==> config.mk <==
export PLATFORM = ihp-sg13g2
export DESIGN_NAME = rvfi_order_serializer
export DESIGN_NICKNAME = d
export VERILOG_FILES = /design/src/rtl/rvfi_order_serializer_pkg.sv /design/src/rtl/rvfi_order_serializer.sv
export SDC_FILE = /design/constraint.sdc
export NUM_CORES = 2
export LEC_CHECK = 0
export BUFFER_PORTS_ARGS = -buffer_cell sg13g2_buf_4
export CORE_ASPECT_RATIO = 0.75
export CORE_MARGIN = 30
export CORE_UTILIZATION = 30
export CTS_CLUSTER_DIAMETER = 120
export CTS_CLUSTER_SIZE = 7
export DETAILED_ROUTE_END_ITERATION = 8
export GPL_TIMING_DRIVEN = 0
export PLACE_DENSITY_LB_ADDON = 0.15
export RECOVER_POWER = 50
export SLEW_MARGIN = 10
export SYNTH_ARGS = -nofsm -noshare
export SYNTH_HDL_FRONTEND = slang
export SYNTH_SLANG_ARGS = --single-unit
==> constraint.sdc <==
create_clock -name clock -period 2.49 [get_ports clock]
set_input_delay 0.498 -clock clock [delete_from_list [all_inputs] [get_ports clock]]
set_output_delay 0.498 -clock clock [all_outputs]
set_load 0.005 [all_outputs]
==> src/rtl/rvfi_order_serializer_pkg.sv <==
// rvfi_order_serializer_pkg: shared widths, payload layout and order/slot helpers
package rvfi_order_serializer_pkg;
  localparam int ORDER_W = 8;
  localparam int DEPTH = 8;
  localparam int SLOT_W = $clog2(DEPTH);
  typedef struct packed {
    logic [31:0] insn;
    logic [31:0] pc_rdata;
    logic [31:0] pc_wdata;
    logic [4:0]  rd_addr;
    logic [31:0] rd_wdata;
    logic        trap;
  } rvfi_payload_t;
  localparam int PAYLOAD_W = $bits(rvfi_payload_t);
  // Reorder slot selected by the low bits of the order number
  function automatic logic [SLOT_W-1:0] slot_of(input logic [ORDER_W-1:0] order);
    return SLOT_W'(order);
  endfunction
  // True when order lies in [head, head+DEPTH) modulo 2^ORDER_W
  function automatic logic in_window(input logic [ORDER_W-1:0] order, input logic [ORDER_W-1:0] head);
    logic [ORDER_W-1:0] d;
    d = order - head;
    return d < ORDER_W'(DEPTH);
  endfunction
endpackage

==> src/rtl/rvfi_order_serializer.sv <==
// rvfi_order_serializer: reorders parallel RVFI retirements into one in-order valid/ready stream
module rvfi_order_serializer
  import rvfi_order_serializer_pkg::*;
#(
  parameter int NRET = 2
) (
  input  logic                      clock,
  input  logic                      resetn,
  input  logic                      clear,
  input  logic [NRET-1:0]           in_valid,
  input  logic [NRET*ORDER_W-1:0]   in_order,
  input  logic [NRET*PAYLOAD_W-1:0] in_payload,
  output logic                      out_valid,
  input  logic                      out_ready,
  output logic [ORDER_W-1:0]        out_order,
  output logic [PAYLOAD_W-1:0]      out_payload,
  output logic [7:0]                retired_cnt,
  output logic                      err_window,
  output logic                      err_overflow,
  output logic                      err_dup
);
  logic [DEPTH-1:0]     occ;
  logic [PAYLOAD_W-1:0] pay [DEPTH];
  logic [ORDER_W-1:0]   next_order;
  logic [SLOT_W-1:0]    head;
  logic [SLOT_W-1:0]    slot [NRET];
  logic [DEPTH-1:0]     claim [NRET];
  logic [NRET-1:0]      win, oob, ovf, dup, wr;
  logic                 fire;
  assign head = slot_of(next_order);
  assign out_valid = occ[head];
  assign out_order = next_order;
  assign out_payload = out_valid ? pay[head] : '0;
  assign fire = out_valid && out_ready;
  assign claim[0] = '0;
  // Per-channel capture decision; claim carries slots taken by lower channels so the lowest index wins
  genvar g;
  for (g = 0; g < NRET; g++) begin : g_cap
    assign slot[g] = slot_of(in_order[g*ORDER_W +: ORDER_W]);
    assign win[g] = in_valid[g] && in_window(in_order[g*ORDER_W +: ORDER_W], next_order);
    assign oob[g] = in_valid[g] && !win[g];
    assign ovf[g] = win[g] && occ[slot[g]];
    assign dup[g] = win[g] && !ovf[g] && claim[g][slot[g]];
    assign wr[g] = win[g] && !ovf[g] && !dup[g];
    if (g < NRET - 1) begin : g_chain
      assign claim[g+1] = claim[g] | (win[g] ? DEPTH'(1) << slot[g] : '0);
    end
  end
  // Occupancy, head pointer, retire counter and sticky error flags
  always_ff @(posedge clock or negedge resetn) begin
    if (!resetn) begin
      occ <= '0;
      next_order <= '0;
      retired_cnt <= '0;
      err_window <= 1'b0;
      err_overflow <= 1'b0;
      err_dup <= 1'b0;
    end else if (clear) begin
      occ <= '0;
      next_order <= '0;
      retired_cnt <= '0;
      err_window <= 1'b0;
      err_overflow <= 1'b0;
      err_dup <= 1'b0;
    end else begin
      if (fire) begin
        occ[head] <= 1'b0;
        next_order <= next_order + 1'b1;
        retired_cnt <= retired_cnt + {7'd0, retired_cnt != 8'hff};
      end
      for (int i = 0; i < NRET; i++)
        if (wr[i]) occ[slot[i]] <= 1'b1;
      err_window <= err_window | (|oob);
      err_overflow <= err_overflow | (|ovf);
      err_dup <= err_dup | (|dup);
    end
  end
  // Payload storage needs no reset: it is only visible through an occupied slot
  always_ff @(posedge clock) begin
    for (int i = 0; i < NRET; i++)
      if (wr[i]) pay[slot[i]] <= in_payload[i*PAYLOAD_W +: PAYLOAD_W];
  end
endmodule

==> impl_summary.log <==
INFO  metric cts_tree = done
INFO  metric crit_top_cell = sg13g2_buf_16
INFO  metric synth_sequential_area_ratio = 0.450
INFO  metric place.detailed.instances = 6633
INFO  metric failed_checks = max-fanout violations, negative setup slack
INFO  metric critical_path.slowest_cell = sg13g2_dlygate4sd1_1
INFO  metric worstSetupStartpointType = primary input
INFO  metric post_synth_design_cell_area = 120000 um^2
INFO  metric grt_pass1_vias = 48699
INFO  metric finalSetupViolations = 542
INFO  metric critical_path.endpoint_type = flop
INFO  metric most_common_cell_after_layout_fill_and_taps_aside = sg13g2_mux2_1
INFO  metric die_w = 789 um
INFO  metric drt_pass1_iterations = 5
INFO  metric postSynthCellCount = 5030
INFO  metric viasPerCell = 6.49
INFO  metric dp_hpwl = 330000 um
INFO  metric cts_inserted_buffers = 199
INFO  metric routed_wl = 425000 um
INFO  metric slew_violations = 0
INFO  metric cts.path.max_buffers = 4
INFO  metric post_synth.cell_area_avg = 23.8 um^2
INFO  metric clock_tree.htree_level_count = 5
INFO  metric worst-slew-pin-transition = 0.445 ns
INFO  metric buffer_type_at_the_clock_tree_root = sg13g2_buf_16
INFO  metric layout_setup_ws = -0.0982 ns
INFO  metric maximum_number_of_pins_on_one_net_before_global_route_repair = 9
INFO  metric wire_length_of_the_first_global_routing_pass = 548000 um
INFO  metric placedInstanceArea = 132000 um^2
INFO  metric gp_congestion = 0.509
INFO  metric design.die.area = 479000 um^2
INFO  metric critical_path_peak_fanout = 8
INFO  metric nets = 7351
INFO  metric dr.first_iter.drc_count = 2927
INFO  metric synthDistinctLibCells = 35
INFO  metric fanout_violations = 1
INFO  metric most-common-layout-cells = sg13g2_mux2_1 (2305), sg13g2_dfrbpq_1 (1096), sg13g2_tiehi (1072)
INFO  metric die_height = 607 um
INFO  metric areaGrowthSynthToFinish = 31.7%
INFO  metric clock_skews = 0.0125 ns
INFO  metric number_of_storage_elements_in_the_synthesis_netlist = 1099
INFO  metric fin_crit_sh = 1.04
INFO  metric run_status = finished, violations left
INFO  metric non_filler_instance_count_after_layout = 7070
INFO  metric finish.instance_area = 158000 um^2
INFO  metric tapCellCount = 0
INFO  metric grt_setup_unrepaired = yes
INFO  metric tritoncts_num_sinks = 1099
INFO  metric start_util = 0.302
INFO  metric grtUsageTotal = 0.110
INFO  metric report.final.hold_viol_count = 0
INFO  metric routed-via-count = 45900
INFO  metric placeableCoreArea = 397000 um^2
INFO  metric finalSetupTns = -17.37 ns
INFO  metric critical_path_required = 2.77 ns
INFO  metric power_leakage = 16400 nW
INFO  metric numPortBuffers = 165
INFO  metric timing.hold.worst.class = in2reg
INFO  metric clk-insertion-delay-late = 0.40 ns
INFO  metric maximum_clock_rate = 386 MHz
INFO  metric relSlewSlack = 0.823
INFO  metric post-route-drc-count = 0
INFO  metric critical_path.cell_chain = buf_16 -> buf_1 -> nand2b_2 -> a221oi_1 -> nor3_2 -> buf_8 -> buf_1 -> o21ai_1 -> nor3_1 -> dlygate4sd1_1 -> buf_4 -> nand4_1 -> buf_4 -> buf_16 -> buf_16 -> buf_16 -> buf_4 -> mux2_1 -> mux2_1
INFO  metric maxCapViolCount = 0
INFO  metric antenna_found_initial = 58
INFO  metric top_level_pins = 444
INFO  metric vdd.ir_drop.worst = 8.64 mV
INFO  metric wl_per_cell = 60.2 um
INFO  metric cp_slowest_stage_delay = 0.24 ns
INFO  metric synth_warnings = 1
INFO  metric worst-setup-path-type = in2reg
INFO  metric clock_edge_transition_at_the_registers_on_the_reported_setup_and_hold_paths = 0.03 ns
INFO  metric power_per_cell_area = 293 nW/um^2
INFO  metric grt_remaining_overflow = 0
INFO  metric power = 46.1 mW
INFO  metric worst_ep_arrival_time = 2.87 ns
INFO  metric num_rows = 144
INFO  metric post_route_cells_drive_above_1_share = 0.200
INFO  metric antenna_left = 0
INFO  metric timing.final.crit_period = 2.59 ns
## final cells by class
cell class,instances,area [um^2]
fill,23246,239000
multi-input combinational,3213,55000
sequential,1099,53800
timing repair buffer,771,17300
buffer,688,14300
clock buffer,202,9140
tie,1072,7780
inverter,17,140
antenna,5,27.2
clock inverter,3,18.1
## sequential cells by signal, summed over array words and instances, names as in the netlist
signal	flops
err_overflow	1
err_window	1
pay	1072
out_order	8
occ	8
err_dup	1
retired_cnt	8
## cell families (layout without fill, tap and decap cells)
family                 count (synthesis)  count (layout)  share of synthesized area
AO/OA/AOI/OAI                        362             362                     0.0320
AND/OR/NAND/NOR                      395             395                     0.0280
other                                  1            1077                  0.0000607
buffers and inverters                717            1681                     0.0959
flip-flops                          1099            1099                      0.450
multiplexers                        2438            2438                      0.392
XOR/XNOR                              18              18                    0.00218
## routing by layer
metal | up-vias | track usage | routed length, um
Metal1 | 22345 | - | -
Metal2 | 22420 | 0.226 | 193000
Metal3 | 1033 | 0.209 | 219000
Metal4 | 102 | 0.00531 | 11600
Metal5 | - | 0.00158 | 2210
## stage by stage
stage	hold WS, ns	utilization	setup WS (ns)
after floorplan	0.277	-	0.467
after global placement	0.305	0.327	-1.05
after detailed placement	0.317	0.334	-2.26
after CTS	0.108	0.380	-0.132
after global routing	0.133	0.397	-0.193
final	0.269	0.397	-0.0982
## report_power, final
group	switching (mW)	internal, mW	total (mW)
combinational	1.01	1.27	2.28
sequential	0.361	25.3	25.7
clock	6.35	11.8	18.1
## Yosys cell counts (all sizes together)
cell | count | area, um^2
a21o | 2 | 25.4
a21oi | 145 | 1320
a221oi | 49 | 711
a22oi | 151 | 1640
and2 | 42 | 381
and3 | 7 | 88.9
and4 | 5 | 72.6
buf | 700 | 11400
dfrbpq | 1099 | 53800
inv | 17 | 103
mux2 | 2306 | 41800
mux4 | 132 | 5030
nand2 | 137 | 994
nand2b | 30 | 278
nand3 | 45 | 408
nand3b | 5 | 63.5
nand4 | 10 | 109
nor2 | 69 | 501
nor2b | 17 | 165
nor3 | 14 | 142
nor4 | 10 | 109
o21ai | 15 | 136
or2 | 2 | 18.1
or3 | 2 | 25.4
tiehi | 1 | 7.26
xnor2 | 10 | 145
xor2 | 8 | 116
## worst paths after layout
kind | from | endpoint | slack (ns) | depth (start not counted)
setup reg to reg | out_order[1] | pay[3][127] | -0.07 | 20
setup / recovery | in_order[0] | pay[3][127] | -0.1 | 19
hold / removal | clear | retired_cnt[0] | 0.27 | 2
hold reg to reg | err_dup | err_dup | 0.32 | 2
min in group asynchronous | resetn | out_order[2] | 0.60 | 2
max in group asynchronous | resetn | occ[1] | 1.57 | 3
## critical path: cells and delay by family
| kind | cells | cell delay [ns] |
|---|---|---|
| AOI/OAI and AO/OA | 2 | 0.16 |
| muxes | 2 | 0.28 |
| buffers and inverters | 11 | 1.32 |
| and+or+nand+nor | 4 | 0.60 |
## timing repair
item / in CTS / in global routing
hold buffers: 0 / 0
gates resized for setup: 1336 / 509
setup buffers: 105 / 141
setup endpoints to repair: 1218 / 953
pin swaps: 71 / 117
Power figures use the tool's default switching activity.
